$ cat config.mk
export PLATFORM = asap7
export DESIGN_NAME = conv_result_sink
export DESIGN_NICKNAME = d
export VERILOG_FILES = /design/src/rtl/conv_pkg.sv /design/src/rtl/result_fifo_2w1r.sv /design/src/rtl/conv_result_sink.sv
export SDC_FILE = /design/constraint.sdc
export NUM_CORES = 1
export LEC_CHECK = 0
export ABC_AREA = 1
export BUFFER_PORTS_ARGS = -buffer_cell BUFx2_ASAP7_75t_R
export CAP_MARGIN = 20
export CORE_MARGIN = 1
export CORE_UTILIZATION = 35
export CORNER = TC
export CTS_CLUSTER_DIAMETER = 30
export DETAILED_ROUTE_END_ITERATION = 16
export PLACE_DENSITY_LB_ADDON = 0.25
export REMOVE_ABC_BUFFERS = 1
export SETUP_SLACK_MARGIN = 10.0
export SYNTH_ARGS = -nofsm -noshare
export SYNTH_HDL_FRONTEND = slang
export SYNTH_SLANG_ARGS = --single-unit
$ cat constraint.sdc
# times in ps, capacitances in fF
create_clock -name clk -period 500 [get_ports clk]
set_clock_uncertainty 15 [all_clocks]
set_input_delay 75 -clock clk [delete_from_list [all_inputs] [get_ports clk]]
set_output_delay 75 -clock clk [all_outputs]
set_load 5 [all_outputs]
$ cat src/rtl/conv_pkg.sv
// Shared definitions for the conv writeback path: default widths, sink FSM
// states and the result FIFO entry layout {lane, last, data}.
package conv_pkg;

    localparam int CONV_DATA_W = 25;
    localparam int CONV_DEPTH  = 61;

    typedef enum logic [1:0] {
        IDLE  = 2'd0,
        RUN   = 2'd1,
        DRAIN = 2'd2,
        DONE  = 2'd3
    } sink_state_e;

    // Entry layout: lane at the top, the row-end marker below it, then the data.
    function automatic int entry_w(input int out_w);
        return out_w + 2;
    endfunction

    function automatic int entry_lane_bit(input int out_w);
        return out_w + 1;
    endfunction

    function automatic int entry_last_bit(input int out_w);
        return out_w;
    endfunction

endpackage

$ cat src/rtl/result_fifo_2w1r.sv
// Synchronous FIFO with two write ports (port 0 lands first) and one read port.
// Head is read combinationally; occupancy after this cycle is exported for stall.
module result_fifo_2w1r #(
    parameter int ENTRY_W    = 34,
    parameter int FIFO_DEPTH = 8
) (
    input  logic                          clk,
    input  logic                          rst_n,
    input  logic [1:0]                    wr_en,
    input  logic [ENTRY_W-1:0]            wr_data0,
    input  logic [ENTRY_W-1:0]            wr_data1,
    input  logic                          rd_en,
    output logic [ENTRY_W-1:0]            rd_data,
    output logic                          empty,
    output logic [$clog2(FIFO_DEPTH):0]   count_next
);

    localparam int AW = $clog2(FIFO_DEPTH);

    logic [ENTRY_W-1:0] mem [FIFO_DEPTH];
    logic [AW-1:0]      wr_ptr_reg;
    logic [AW-1:0]      rd_ptr_reg;
    logic [AW-1:0]      wr_ptr_inc;
    logic [AW:0]        count_reg;
    logic [AW:0]        n_wr;
    logic               rd_fire;

    assign empty      = (count_reg == '0);
    assign rd_fire    = rd_en & ~empty;
    assign wr_ptr_inc = wr_ptr_reg + AW'(1);
    assign n_wr       = (AW+1)'(wr_en[0]) + (AW+1)'(wr_en[1]);
    assign count_next = count_reg + n_wr - (AW+1)'(rd_fire);
    assign rd_data    = mem[rd_ptr_reg];

    always_ff @(posedge clk or negedge rst_n) begin
        if (!rst_n) begin
            wr_ptr_reg <= '0;
            rd_ptr_reg <= '0;
            count_reg  <= '0;
        end else begin
            wr_ptr_reg <= wr_ptr_reg + n_wr[AW-1:0];
            if (rd_fire) begin
                rd_ptr_reg <= rd_ptr_reg + AW'(1);
            end
            count_reg <= count_next;
        end
    end

    // Lane 1 takes the slot after lane 0 only when both write together.
    always_ff @(posedge clk) begin
        if (wr_en[0]) begin
            mem[wr_ptr_reg] <= wr_data0;
        end
        if (wr_en[1]) begin
            mem[wr_en[0] ? wr_ptr_inc : wr_ptr_reg] <= wr_data1;
        end
    end

endmodule

$ cat src/rtl/conv_result_sink.sv
// Receiving end of the conv writeback interface: buffers both result lanes,
// back-pressures the producer and serialises sign-extended results onto one stream.
module conv_result_sink
    import conv_pkg::*;
#(
    parameter int DATA_W     = CONV_DATA_W,
    parameter int DEPTH      = CONV_DEPTH,
    parameter int FIFO_DEPTH = 8,
    parameter int OUT_W      = 32
) (
    input  logic              clk,
    input  logic              rst_n,
    input  logic [DATA_W-1:0] port0,
    input  logic              port0_valid,
    input  logic [DATA_W-1:0] port1,
    input  logic              port1_valid,
    input  logic              end_op,
    output logic              stall,
    output logic [OUT_W-1:0]  m_tdata,
    output logic              m_tuser,
    output logic              m_tlast,
    output logic              m_tvalid,
    input  logic              m_tready,
    output logic              op_done,
    output logic              err,
    output logic [15:0]       result_cnt
);

    localparam int ENTRY_W  = entry_w(OUT_W);
    localparam int LANE_BIT = entry_lane_bit(OUT_W);
    localparam int LAST_BIT = entry_last_bit(OUT_W);
    localparam int CW       = (DEPTH > 1) ? $clog2(DEPTH) : 1;
    localparam int AW       = $clog2(FIFO_DEPTH);

    sink_state_e        state_reg, state_next;
    logic               stall_reg, stall_next;
    logic               err_reg, err_next;
    logic [15:0]        result_cnt_reg, result_cnt_next;

    logic [1:0]         lane_valid;
    logic [1:0]         push;
    logic [DATA_W-1:0]  lane_in [2];
    logic [ENTRY_W-1:0] lane_entry [2];
    logic [ENTRY_W-1:0] head;
    logic               fifo_empty;
    logic [AW:0]        fifo_count_next;
    logic               accept_any;
    logic               eop;

    assign lane_valid = {port1_valid, port0_valid};
    assign lane_in[0] = port0;
    assign lane_in[1] = port1;
    // While stalled the producer is frozen, so nothing on its outputs is sampled.
    assign push       = lane_valid & {2{~stall_reg}};
    assign accept_any = |push;
    assign eop        = end_op & ~stall_reg;

    generate
        for (genvar gi = 0; gi < 2; gi++) begin : g_lane
            logic [CW-1:0]           cnt_reg;
            logic                    last;
            logic signed [OUT_W-1:0] sext;

            assign last           = (cnt_reg == CW'(DEPTH - 1));
            assign sext           = OUT_W'($signed(lane_in[gi]));
            assign lane_entry[gi] = {1'(gi), last, sext};

            always_ff @(posedge clk or negedge rst_n) begin
                if (!rst_n) begin
                    cnt_reg <= '0;
                end else if (state_reg == DONE) begin
                    cnt_reg <= '0;
                end else if (push[gi]) begin
                    cnt_reg <= last ? '0 : cnt_reg + CW'(1);
                end
            end
        end
    endgenerate

    result_fifo_2w1r #(
        .ENTRY_W   (ENTRY_W),
        .FIFO_DEPTH(FIFO_DEPTH)
    ) u_fifo (
        .clk       (clk),
        .rst_n     (rst_n),
        .wr_en     (push),
        .wr_data0  (lane_entry[0]),
        .wr_data1  (lane_entry[1]),
        .rd_en     (m_tready),
        .rd_data   (head),
        .empty     (fifo_empty),
        .count_next(fifo_count_next)
    );

    // Storage is not reset, so the stream fields are forced to 0 while empty.
    assign m_tvalid   = ~fifo_empty;
    assign m_tdata    = fifo_empty ? '0 : head[OUT_W-1:0];
    assign m_tuser    = ~fifo_empty & head[LANE_BIT];
    assign m_tlast    = ~fifo_empty & head[LAST_BIT];
    assign stall      = stall_reg;
    assign op_done    = (state_reg == DONE);
    assign err        = err_reg;
    assign result_cnt = result_cnt_reg;

    always_comb begin
        state_next = state_reg;
        case (state_reg)
            IDLE: begin
                if (eop) begin
                    state_next = DRAIN;
                end else if (accept_any) begin
                    state_next = RUN;
                end
            end
            RUN: begin
                if (eop) begin
                    state_next = DRAIN;
                end
            end
            // Leave as soon as this cycle's pop empties the FIFO.
            DRAIN: begin
                if (fifo_count_next == '0) begin
                    state_next = DONE;
                end
            end
            DONE:    state_next = IDLE;
            default: state_next = IDLE;
        endcase
    end

    always_comb begin
        stall_next = (fifo_count_next > (AW+1)'(FIFO_DEPTH - 2));
        err_next   = err_reg
                   | (port1_valid & ~port0_valid & ~stall_reg)
                   | (accept_any & ((state_reg == DRAIN) || (state_reg == DONE)))
                   | (eop & accept_any);
        if (state_reg == DONE) begin
            result_cnt_next = '0;
        end else begin
            result_cnt_next = result_cnt_reg + 16'(push[0]) + 16'(push[1]);
        end
    end

    always_ff @(posedge clk or negedge rst_n) begin
        if (!rst_n) begin
            state_reg      <= IDLE;
            stall_reg      <= 1'b0;
            err_reg        <= 1'b0;
            result_cnt_reg <= '0;
        end else begin
            state_reg      <= state_next;
            stall_reg      <= stall_next;
            err_reg        <= err_next;
            result_cnt_reg <= result_cnt_next;
        end
    end

endmodule

# ---- Word-level counts from Yosys, hierarchy flattened
# Memory sizes are Yosys's and may differ from the RTL's.
# Cells that the tools add are included.
dict set report op_classes {
  addsub 10
  magnitude_cmp 1
  n_eq_ne 8
  n_mux 18
  bitwise_logic 15
  reduce_logical 8
}
# cell n
set op_table {}
lappend op_table {{2-to-1 mux 6 bit} 6}
lappend op_table {{adder 16 x 1 -> 16 bit} 2}
lappend op_table {{2-to-1 mux 32 bit} 1}
lappend op_table {{2-to-1 mux 16 bit} 1}
lappend op_table {{adder 6 x 1 -> 6 bit (second input constant)} 2}
lappend op_table {{== test 6 bit (second input constant)} 2}
lappend op_table {{AND 1 bit} 8}
lappend op_table {{zero test 4 bit} 2}
lappend op_table {{2-to-1 mux 2 bit} 4}
lappend op_table {{one-hot mux 2 bit (4 select lines)} 1}
lappend op_table {{adder 3 x 1 -> 3 bit (second input constant)} 2}
lappend op_table {{adder 4 bit} 1}
lappend op_table {{== test 2 bit (second input constant)} 2}
lappend op_table {{greater-than comparator 4 x 3 -> 1 bit (second input constant)} 1}
lappend op_table {{2-to-1 mux 1 bit} 4}
lappend op_table {{!= test 2 bit (second input constant)} 2}
lappend op_table {{nonzero test 2 bit} 2}
lappend op_table {{subtractor 4 x 1 -> 4 bit} 1}
lappend op_table {{adder 3 bit} 1}
lappend op_table {{2-to-1 mux 3 bit} 1}
lappend op_table {{!= test 3 bit (second input constant)} 1}
lappend op_table {{inverter 1 bit} 3}
lappend op_table {{bitwise OR 1 bit} 3}
lappend op_table {{AND reduction 3 bit} 1}
lappend op_table {{6 further kinds} 6}
dict set report totals {
  reg_bits 42
  ramBits 272
  output_inout_bits 54
  n_memories 1
}
# memory depth width rd rd_clocked_by_memory_dff write_ports line_no
set memory_table {}
lappend memory_table {u_fifo.mem 8 34 1 0 2 result_fifo_2w1r.sv:20} ;# logic [ENTRY_W-1:0] mem [FIFO_DEPTH];

# ---- Depth between registers and ports, before layout
# Gate-level depths: netlist of run 1.
dict set report logic_depth {
  word_depth 8
  depth_mapped 12
  depth_no_buf 11
}

# ---- Hierarchy
# A second synthesis of run 1 with hierarchy kept.
dict set report unflattened {
  cells_unflattened 2045
  hier_area_um2 261.172
}
# mod instances cells_each area_each_um2 seq_area_each_um2
set by_module_without_submodules {}
lappend by_module_without_submodules {result_fifo_2w1r 1 1793 229.154 83.106}
lappend by_module_without_submodules {conv_result_sink 1 252 32.018 12.131}

# ---- Worst setup path after synthesis of run 1
# Ideal clock, no wire load.
dict set report synth_path {
  kind {reg-to-output}
  startpoint {register u_fifo.count_reg[1]}
  endpoint {output m_tdata[25]}
  arrival_ps 320.6
  t_required_ps 410.0
  path_slack_ps 89.4
  path_stages_with_launch 7
  path_buffers 2
  path_cell_list {DFFASRHQNx1 BUFx2 NAND2x1 NOR2x1 INVx1 AND3x1 BUFx2}
}
dict set report synth_via {
  elab_chain_cells 2
}
# item line_no
set synth_lines {}
lappend synth_lines {{from (decl)} result_fifo_2w1r.sv:24} ;# logic [AW:0] count_reg;
lappend synth_lines {{from (signal assigned)} result_fifo_2w1r.sv:45} ;# count_reg <= count_next;
lappend synth_lines {{zero test 4 bit} result_fifo_2w1r.sv:28} ;# assign empty = (count_reg == '0);
lappend synth_lines {{2-to-1 mux 32 bit} conv_result_sink.sv:97} ;# assign m_tdata = fifo_empty ? '0 : head[OUT_W-1:0];
lappend synth_lines {{to (decl)} conv_result_sink.sv:19} ;# output logic [OUT_W-1:0] m_tdata,
# Every way passes these cells.

# ---- Worst setup path in the final report of run 1
dict set report layout_path {
  startpoint {register u_fifo.count_reg[1]}
  endpoint {output m_tdata[27]}
}
# Same word-level chain as after synthesis.

==> results of run 1 <==
-- layer usage --
metal  part of all wire (%)  global-route usage (%)  wire, µm
M4                      8.6                    1.75       461
M5                      2.5                    1.61       134
M3                       49                    19.3      2620
M6                        0                       0         0
M7                        0                       0         0
M2                       40                    23.3      2170
-- worst max-delay path by stage --
stage / start / end / slack, ps
6_report: u_fifo.count_reg[1] / m_tdata[27] / 31
5_1_grt: u_fifo.rd_ptr_reg[0] / m_tlast / 15
4_1_cts: u_fifo.rd_ptr_reg[1] / m_tdata[5] / 3
3_5_place_dp: port0_valid / u_fifo.mem[4][0] / 72
3_3_place_gp: port0_valid / u_fifo.mem[4][0] / 77
2_1_floorplan: u_fifo.rd_ptr_reg[0] / m_tdata[24] / -315
-- power groups by stage --
stage	Combinational (mW)	Clock [mW]	Sequential [mW]
floorplan	1.24	0	1.26
global placement	1.61	0	1.26
detailed placement	1.62	0	1.26
CTS	1.63	0.463	1.24
global route	1.70	0.481	1.25
finish	1.63	0.459	1.24
-- metrics by stage --
| step | cell area (µm²) | setup slack, ps | utilization [%] |
|---|---|---|---|
| after floorplan | 189 | -315 | - |
| after global placement | 206 | 77.0 | 37.1 |
| after detailed placement | 206 | 71.5 | 37.1 |
| after CTS | 212 | 3.24 | 38.2 |
| after global routing | 212 | 14.7 | 38.3 |
| final | 212 | 30.6 | 38.3 |
-- area by class of cell --
| class | instances | share of cell area (%) |
|---|---|---|
| Timing Repair Buffer | 149 | 5.60 |
| Sequential cell | 258 | 37.2 |
| Tap cell | 174 | 2.39 |
| Multi-Input combinational cell | 881 | 45.7 |
| Clock buffer | 22 | 2.61 |
| Tie cell | 42 | 0.866 |
| Inverter | 255 | 5.33 |
| Clock inverter | 4 | 0.275 |
-- kinds of logic (layout without fill, tap and decap cells) --
family | after synthesis | after routing | synth area share (%)
other cells | 1 | 42 | 0.0223
buf+inv | 369 | 430 | 10.3
xor+xnor | 9 | 9 | 0.744
flops | 258 | 258 | 40.2
compound gates | 583 | 583 | 35.0
fa+ha+maj | 2 | 2 | 0.208
simple gates | 287 | 287 | 13.4
-- cell usage in the layout, fill, tap and decap left out, types with 2 or more instances in the layout --
master and instances:
AND2x2 96, AND3x1 32, AND5x1 4, AO21x1 195, AO21x2 8, AO221x1 109, AO22x1 49, AOI211x1 2
AOI21x1 29, AOI221x1 18, AOI22x1 36, BUFx16f 14, BUFx2 112, BUFx3 32, BUFx6f 7, BUFx8 4
DFFASRHQNx1 42, DFFHQNx1 216, FAx1 2, INVx1 248, INVx2 5, INVx3 2, INVx4 2, NAND2x1 24
NAND2x2 4, NAND3x1 6, NOR2x1 69, NOR2x2 7, OA211x2 20, OA21x2 48, OAI21x1 49, OAI22x1 19
OR3x1 39, OR4x1 4, TIEHIx1 42, XOR2x2 7
-- timing repair --
action / CTS / global route
pin swaps: 0 / 0
setup endpoints to repair: 24 / 26
gates resized for setup: 2 / 4
setup buffers: 0 / 2
hold endpoints to repair: 0 / 0
==> flow_metrics.env, run 1 <==
export IMPL_yosysMostFrequentCell="INVx1"
export IMPL_p_per_area_nw_per_um2=15700
export IMPL_finalMaxSlewViolations=0
export IMPL_die_area_um2=659
export IMPL_grt_pass1_wl_um=7830
export IMPL_cp_buffers_inverters=2
export IMPL_r2r_slack_ps=62
export IMPL_tightest_slew_ps=200
export IMPL_crit_chain="NAND2x1, NOR2x1, INVx1, AND3x1, BUFx2"
export IMPL_cp_start_kind="register"
export IMPL_crit_family="simple AND/OR/NAND/NOR gates"
export IMPL_drtAntennaViolNets=0
export IMPL_seq_area_frac_synth_pct=40.2
export IMPL_syn_avg_cell_area_um2=0.130
export IMPL_setup_viol=0
export IMPL_io_buffer_count=109
export IMPL_track_usage_pct=9.49
export IMPL_hold_worst_slack_ps=2.45
export IMPL_crit_cells=5
export IMPL_cp_end_kind="primary output"
export IMPL_synth_top_area_share_pct=32.1
export IMPL_r2r_end="u_fifo.mem[3][1]"
export IMPL_p_switching_mw=1.32
export IMPL_cpMaxStageDelayCell="DFFASRHQNx1"
export IMPL_clk_pin_slew_ps=21
export IMPL_synth_warnings=1
export IMPL_dr_first_iter_drc_count=408
export IMPL_fin_crit_sh_pct=93.9
export IMPL_ir_drop_mv=5.84
export IMPL_htreeDepth=1
export IMPL_p_comb_share_pct=49.0
export IMPL_core_region_area_um2=554
export IMPL_synthTopCellsByCount="250 x INVx1, 216 x DFFHQNx1, 195 x AO21x1"
export IMPL_hold_viol_final=0
export IMPL_intPower_mw=2.01
export IMPL_cts_buffers=17
export IMPL_rows=87
export IMPL_worstSetupPathType="register to primary output"
export IMPL_synthFlopType="DFFHQNx1"
export IMPL_seq_power_share_pct=37.2
export IMPL_cts_max_path_buffers=3
export IMPL_insertion_delay_ps=86
export IMPL_rsz0062_at_grt="false"
export IMPL_status="finished, final reports clean"
export IMPL_largest_reg_flops=216
export IMPL_root_buffer="BUFx8"
export IMPL_detail_route_wl_per_cell_um=3.01
export IMPL_period_minus_slack_ps=469
export IMPL_diodes=0
export IMPL_relSlewSlack_pct=37.5
export IMPL_synth_area_leader_cell="DFFHQNx1"
export IMPL_hp_class="primary input to asynchronous set/reset pin"
export IMPL_grt_overflow=0
export IMPL_ff2ff_path_depth=7
export IMPL_regToRegStartpoint="stall"
export IMPL_firstDrtPassIters=4
export IMPL_fill_cells=2669
export IMPL_arrival_ps=379
export IMPL_vias=14861
export IMPL_synth_area_top_cells="DFFHQNx1 32%, AO21x1 8.7%, DFFASRHQNx1 8.1%, AO221x1 8.1%, INVx1 5.6%"
export IMPL_instances_no_fill=1785
export IMPL_slowest_delay_ps=83
export IMPL_start_util_pct=35.4
export IMPL_synth_async_sr_flop_share_pct=16.3
export IMPL_ys_types=38
export IMPL_vias_per_cell=8.33
export IMPL_path_max_fanout=10
export IMPL_tns_ps=0
export IMPL_hpwl_um=3230
export IMPL_switching_share_pct=39.6
export IMPL_hold_buffers=0
export IMPL_syn_area_um2=196
export IMPL_dp_cells=1757
export IMPL_io_pins=110
export IMPL_grt_max_degree=53
export IMPL_max_cap_violations=0
export IMPL_gp_congestion=0.548
export IMPL_leakage_nw=169
export IMPL_nets=1662
export IMPL_area_growth_pct=8.16
export IMPL_clock_sinks=258
export IMPL_worstPathRequired_ps=410
export IMPL_multiInputGateArea_um2=97.0
export IMPL_fmax_mhz=2130
export IMPL_clkPwrFrac_pct=13.8
export IMPL_wirelength_um=5380
export IMPL_die_x_um=25.7
export IMPL_die_h_um=25.7
export IMPL_syn_instance_count=1509
export IMPL_layout_drive_gt1_share_pct=23.2
export IMPL_power_mw=3.32
export IMPL_tritoncts="built"
export IMPL_post_route_drc_count=0
export IMPL_regArea_um2=78.9
export IMPL_grt_pass1_vias=13179
export IMPL_ys_ff_latch=258
No activity file was read; power rests on OpenSTA's default activity.
==> inputs of run 2 (changes only) <==
--- a/config.mk
+++ b/config.mk
@@ -6,6 +6,7 @@
 export NUM_CORES = 1
 export LEC_CHECK = 0
 export ABC_AREA = 1
+export ABC_CLOCK_PERIOD_IN_PS = 500
 export BUFFER_PORTS_ARGS = -buffer_cell BUFx2_ASAP7_75t_R
 export CAP_MARGIN = 20
 export CORE_MARGIN = 1
==> constraint.sdc (replaced) <==
# times in ps, capacitances in fF
create_clock -name clk -period 500 [get_ports clk]
set_clock_uncertainty 15 [all_clocks]
set_input_delay 75 -clock clk [delete_from_list [all_inputs] [get_ports clk]]
set_output_delay 75 -clock clk [all_outputs]
set_load 1 [all_outputs]
==> flow_metrics.env, run 2 (synthesis results as in run 1) <==
export IMPL_layout_commonest_cell="INVx1"
export IMPL_detail_route_wl_per_cell_um=3.03
export IMPL_worstPathRequired_ps=410
export IMPL_die_area_um2=659
export IMPL_io_buffer_count=109
export IMPL_vias=14976
export IMPL_dr_first_iter_drc_count=423
export IMPL_path_max_fanout=27
export IMPL_drtAntennaViolNets=0
export IMPL_min_path_cells=3
export IMPL_leakage_nw=171
export IMPL_hold_viol_final=0
export IMPL_r2r_slack_ps=59
export IMPL_clock_sinks=258
export IMPL_dpl_cell_area_um2=206
export IMPL_worstSetupPathType="register to primary output"
export IMPL_gp_congestion=0.544
export IMPL_hold_worst_slack_ps=1.78
export IMPL_wirelength_um=5400
export IMPL_layout_drive_gt1_share_pct=23.2
export IMPL_io_pins=110
export IMPL_core_region_area_um2=554
export IMPL_relSlewSlack_pct=40.0
export IMPL_ff2ff_path_depth=7
export IMPL_area_growth_pct=8.50
export IMPL_ir_drop_mv=4.38
export IMPL_grt_max_degree=53
export IMPL_cp_start_kind="register"
export IMPL_layout_common_cells="247 x INVx1, 216 x DFFHQNx1, 195 x AO21x1, 112 x BUFx2, 109 x AO221x1"
export IMPL_crit_family="buffers and inverters"
export IMPL_slowest_delay_ps=75
export IMPL_tightest_slew_ps=192
export IMPL_min_to="u_fifo.mem[0][20]"
export IMPL_root_buffer="BUFx8"
export IMPL_regToRegStartpoint="stall"
export IMPL_insertion_delay_ps=86
export IMPL_wl_m2_um=2150
export IMPL_arrival_ps=388
export IMPL_largest_reg_flops=216
export IMPL_setup_viol=0
export IMPL_p_per_area_nw_per_um2=15100
export IMPL_firstDrtPassIters=5
export IMPL_start_util_pct=35.4
export IMPL_crit_chain="BUFx10, NOR2x1, INVx3, BUFx10, OA211x2, AOI221x1, BUFx2"
export IMPL_m3_wirelength_um=2550
export IMPL_vias_per_cell=8.39
export IMPL_die_h_um=25.7
export IMPL_grt_pass1_wl_um=7880
export IMPL_track_usage_pct=9.57
export IMPL_hp_class="primary input to register"
export IMPL_fin_crit_sh_pct=95.7
export IMPL_cpMaxStageDelayCell="DFFASRHQNx1"
export IMPL_stdcell_area_um2=213
export IMPL_m4_length_um=559
export IMPL_clk_pin_slew_ps=22
export IMPL_cts_max_path_buffers=3
export IMPL_hpwl_um=3240
export IMPL_grt_pass1_vias=13244
export IMPL_rows=87
export IMPL_status="finished, final reports clean"
export IMPL_htreeDepth=1
export IMPL_fmax_mhz=2090
export IMPL_max_cap_violations=0
export IMPL_tritoncts="built"
export IMPL_finalMaxSlewViolations=0
export IMPL_nets=1660
export IMPL_crit_path_frequent_cell="BUFx10"
export IMPL_period_minus_slack_ps=478
export IMPL_cp_buffers_inverters=4
export IMPL_post_route_util_pct=38.4
export IMPL_r2r_end="u_fifo.mem[3][17]"
export IMPL_cp_end_kind="primary output"
export IMPL_diodes=0
export IMPL_post_route_drc_count=0
export IMPL_grt_overflow=0
export IMPL_cts_buffers=16
export IMPL_min_delay_start="port1[20]"
export IMPL_die_x_um=25.7
export IMPL_rsz0062_at_grt="false"
-- run 2: cell types whose count changed in the layout (fill, tap and decap cells not counted), sizes merged --
cell,previous run,this run
CKINVDC,1,0
BUF,171,173
INV,258,257
-- run 2: metal layers --
| metal | global-route usage (%) | share of wire [%] | vias to the layer above |
|---|---|---|---|
| M7 | 0 | 0 | - |
| M6 | 0 | 0 | 0 |
| M5 | 1.71 | 2.6 | 0 |
| M4 | 2.21 | 10 | 115 |
| M3 | 19.2 | 47 | 1015 |
| M2 | 23.4 | 40 | 8476 |
| M1 | - | - | 5370 |
-- run 2: cell type report --
| type | count | area (µm²) |
|---|---|---|
| fill | 2708 | 342 |
| multi-input combinational | 881 | 96.9 |
| sequential | 258 | 78.9 |
| timing repair buffer | 148 | 12.1 |
| inverter | 255 | 11.3 |
| clock buffer | 25 | 6.40 |
| tap | 174 | 5.07 |
| tie | 42 | 1.84 |
| clock inverter | 2 | 0.204 |
-- run 2: worst max path at each step --
| stage | start | end | slack (ps) | depth (start not counted) |
|---|---|---|---|---|
| 2_1_floorplan | u_fifo.rd_ptr_reg[0] | m_tdata[24] | -194 | 5 |
| 3_3_place_gp | port0_valid | u_fifo.mem[4][0] | 74 | 8 |
| 3_5_place_dp | stall | u_fifo.mem[6][23] | 69 | 7 |
| 4_1_cts | u_fifo.rd_ptr_reg[0] | m_tdata[25] | 8 | 7 |
| 5_1_grt | u_fifo.rd_ptr_reg[0] | m_tdata[13] | 10 | 7 |
| 6_report | u_fifo.rd_ptr_reg[0] | m_tdata[13] | 22 | 7 |
-- run 2: report_power, final --
part,switching [mW],internal [mW],total (mW)
logic,0.775,0.710,1.48
registers,0.172,1.06,1.24
clock network,0.226,0.270,0.496
total,1.17,2.04,3.22
-- run 2: worst min-delay path, delay by kind of cell --
kind / cells / cell delay (ps)
buffers and inverters: 1 / 22
AOI/OAI and AO/OA: 2 / 21
-- run 2: stage by stage --
step	setup slack, ps	total power, mW	std cells	TNS, ps
2_1_floorplan	-194	2.37	1436	-6988
4_1_cts	8.16	3.22	1783	0
3_5_place_dp	69.3	2.73	1756	0
5_1_grt	10.5	3.33	1785	0
3_3_place_gp	73.5	2.72	1756	0
6_report	21.6	3.22	1785	0
-- run 2: timing repair --
item / CTS / global route
hold buffers: 0 / 0
setup buffers: 0 / 2
gates cloned: 0 / 0
setup endpoints to repair: 33 / 27
hold endpoints to repair: 0 / 0
resized for setup: 7 / 8
==> inputs of run 3 (changes only) <==
--- a/config.mk
+++ b/config.mk
@@ -6,16 +6,14 @@
 export NUM_CORES = 1
 export LEC_CHECK = 0
 export ABC_AREA = 1
-export ABC_CLOCK_PERIOD_IN_PS = 500
-export BUFFER_PORTS_ARGS = -buffer_cell BUFx2_ASAP7_75t_R
 export CAP_MARGIN = 20
 export CORE_MARGIN = 1
 export CORE_UTILIZATION = 35
 export CORNER = TC
 export CTS_CLUSTER_DIAMETER = 30
 export DETAILED_ROUTE_END_ITERATION = 16
+export DONT_BUFFER_PORTS = 1
 export PLACE_DENSITY_LB_ADDON = 0.25
-export REMOVE_ABC_BUFFERS = 1
 export SETUP_SLACK_MARGIN = 10.0
 export SYNTH_ARGS = -nofsm -noshare
 export SYNTH_HDL_FRONTEND = slang
==> flow_metrics.env, run 3 (synthesis results as in run 1) <==
export IMPL_die_x_um=25.7
export IMPL_wirelength_um=5470
export IMPL_layout_commonest_cell="INVx1"
export IMPL_gp_congestion=0.556
export IMPL_fmax_mhz=2100
export IMPL_tightest_slew_ps=191
export IMPL_intPower_mw=2.01
export IMPL_m4_length_um=620
export IMPL_grt_max_degree=53
export IMPL_htreeDepth=1
export IMPL_wl_m2_um=2170
export IMPL_power_mw=3.18
export IMPL_leakage_nw=172
export IMPL_start_util_pct=35.4
export IMPL_cts_max_path_buffers=3
export IMPL_grt_overflow=0
export IMPL_vias_per_cell=8.32
export IMPL_p_per_area_nw_per_um2=14900
export IMPL_hpwl_um=3240
export IMPL_die_area_um2=659
export IMPL_cpMaxStageDelayCell="DFFASRHQNx1"
export IMPL_tns_ps=0
export IMPL_rsz0062_at_grt="false"
export IMPL_diodes=0
export IMPL_period_minus_slack_ps=476
export IMPL_relSlewSlack_pct=40.4
export IMPL_core_region_area_um2=554
export IMPL_post_place_ws_ps=45.7
export IMPL_fin_crit_sh_pct=95.2
export IMPL_dp_cells=1651
export IMPL_layout_drive_gt1_share_pct=23.7
export IMPL_finalMaxSlewViolations=0
export IMPL_track_usage_pct=9.64
export IMPL_crit_family="buffers and inverters"
export IMPL_post_route_drc_count=0
export IMPL_cp_end_kind="primary output"
export IMPL_topRoutingLayerUsed="M5"
export IMPL_io_pins=110
export IMPL_firstDrtPassIters=8
export IMPL_rows=87
export IMPL_ir_drop_mv=4.40
export IMPL_drtAntennaViolNets=0
export IMPL_seq_power_share_pct=39.0
export IMPL_cp_start_kind="register"
export IMPL_status="finished, final reports clean"
export IMPL_insertion_delay_ps=87
export IMPL_clk_pin_slew_ps=19
export IMPL_detail_route_wl_per_cell_um=3.05
export IMPL_arrival_ps=386
export IMPL_p_comb_share_pct=45.2
export IMPL_slowest_delay_ps=89
export IMPL_crit_chain="INVx2, BUFx4, AO21x1, AOI21x1, OR3x1, AND3x1"
export IMPL_vias=14941
export IMPL_max_cap_violations=0
export IMPL_grt_pass1_vias=12956
export IMPL_hold_viol_final=0
export IMPL_clock_sinks=258
export IMPL_fill_cells=2708
export IMPL_largest_reg_flops=216
export IMPL_io_buffer_count=0
export IMPL_worstPathRequired_ps=410
export IMPL_tritoncts="built"
export IMPL_area_growth_pct=8.92
export IMPL_cp_buffers_inverters=2
export IMPL_grt_pass1_wl_um=7910
export IMPL_nets=1669
export IMPL_root_buffer="BUFx8"
export IMPL_switching_share_pct=36.8
export IMPL_worstSetupPathType="register to primary output"
export IMPL_layout_common_cells="248 x INVx1, 216 x DFFHQNx1, 195 x AO21x1, 115 x BUFx2, 109 x AO221x1"
export IMPL_post_route_util_pct=38.5
export IMPL_dr_first_iter_drc_count=380
export IMPL_setup_slack_ps=24.2
export IMPL_stdcell_area_um2=214
export IMPL_m3_wirelength_um=2550
export IMPL_dpl_cell_area_um2=198
export IMPL_cts_buffers=17
export IMPL_path_max_fanout=52
export IMPL_p_switching_mw=1.17
export IMPL_multiInputGateArea_um2=97.0
export IMPL_instances_no_fill=1796
export IMPL_hold_worst_slack_ps=2.63
export IMPL_hp_class="primary input to register"
export IMPL_regArea_um2=78.9
export IMPL_die_h_um=25.7
export IMPL_clkPwrFrac_pct=15.8
export IMPL_setup_viol=0
[run 3: power by group through the flow]
stage / combinational [mW] / clock, mW / sequential (mW)
after global placement: 1.34 / 0 / 1.26
after floorplan: 1.22 / 0 / 1.23
after detailed placement: 1.36 / 0 / 1.26
final: 1.44 / 0.501 / 1.24
after CTS: 1.44 / 0.503 / 1.24
after global routing: 1.51 / 0.522 / 1.25
[run 3: timing repair]
action,4_1_cts,5_1_grt
endpoints found under the setup margin,4,9
hold buffers,107,6
hold endpoints to repair,247,5
resized for setup,1,1
setup buffers,2,0
pin swaps,0,0
[run 3: layout make-up]
type / count / share of cell area (%)
Clock buffer: 25 / 2.95
Clock inverter: 5 / 0.335
Inverter: 255 / 5.28
Multi-Input combinational cell: 881 / 45.4
Sequential cell: 258 / 36.9
Tap cell: 174 / 2.38
Tie cell: 42 / 0.860
Timing Repair Buffer: 156 / 5.84
[run 3: worst reg2reg max path: cells and delay by family (launching register included)]
kind            cells  stage delay, ps
simple gates        3             169
buf+inv             3              69
compound gates      3             117
flops               1              89
[run 3: final timing paths]
path	depth (start not counted)	from	slack [ps]	to
setup / recovery	6	u_fifo.rd_ptr_reg[1]	24	m_tdata[19]
hold reg to reg	1	u_fifo.mem[0][19]	36	u_fifo.mem[0][19]
min in group asynchronous	1	rst_n	6	u_fifo.count_reg[3]
max in group asynchronous	1	rst_n	421	result_cnt[8]
setup reg to reg	9	stall	33	u_fifo.mem[4][20]
hold / removal	3	port0[12]	3	u_fifo.mem[0][12]
[run 3: per-layer routing]
| layer | vias to the layer above | global-route usage, % |
|---|---|---|
| M4 | 91 | 2.67 |
| M5 | 0 | 1.51 |
| M7 | - | 0 |
| M2 | 8445 | 23.8 |
| M6 | 0 | 0 |
| M3 | 1015 | 19.0 |
| M1 | 5390 | - |
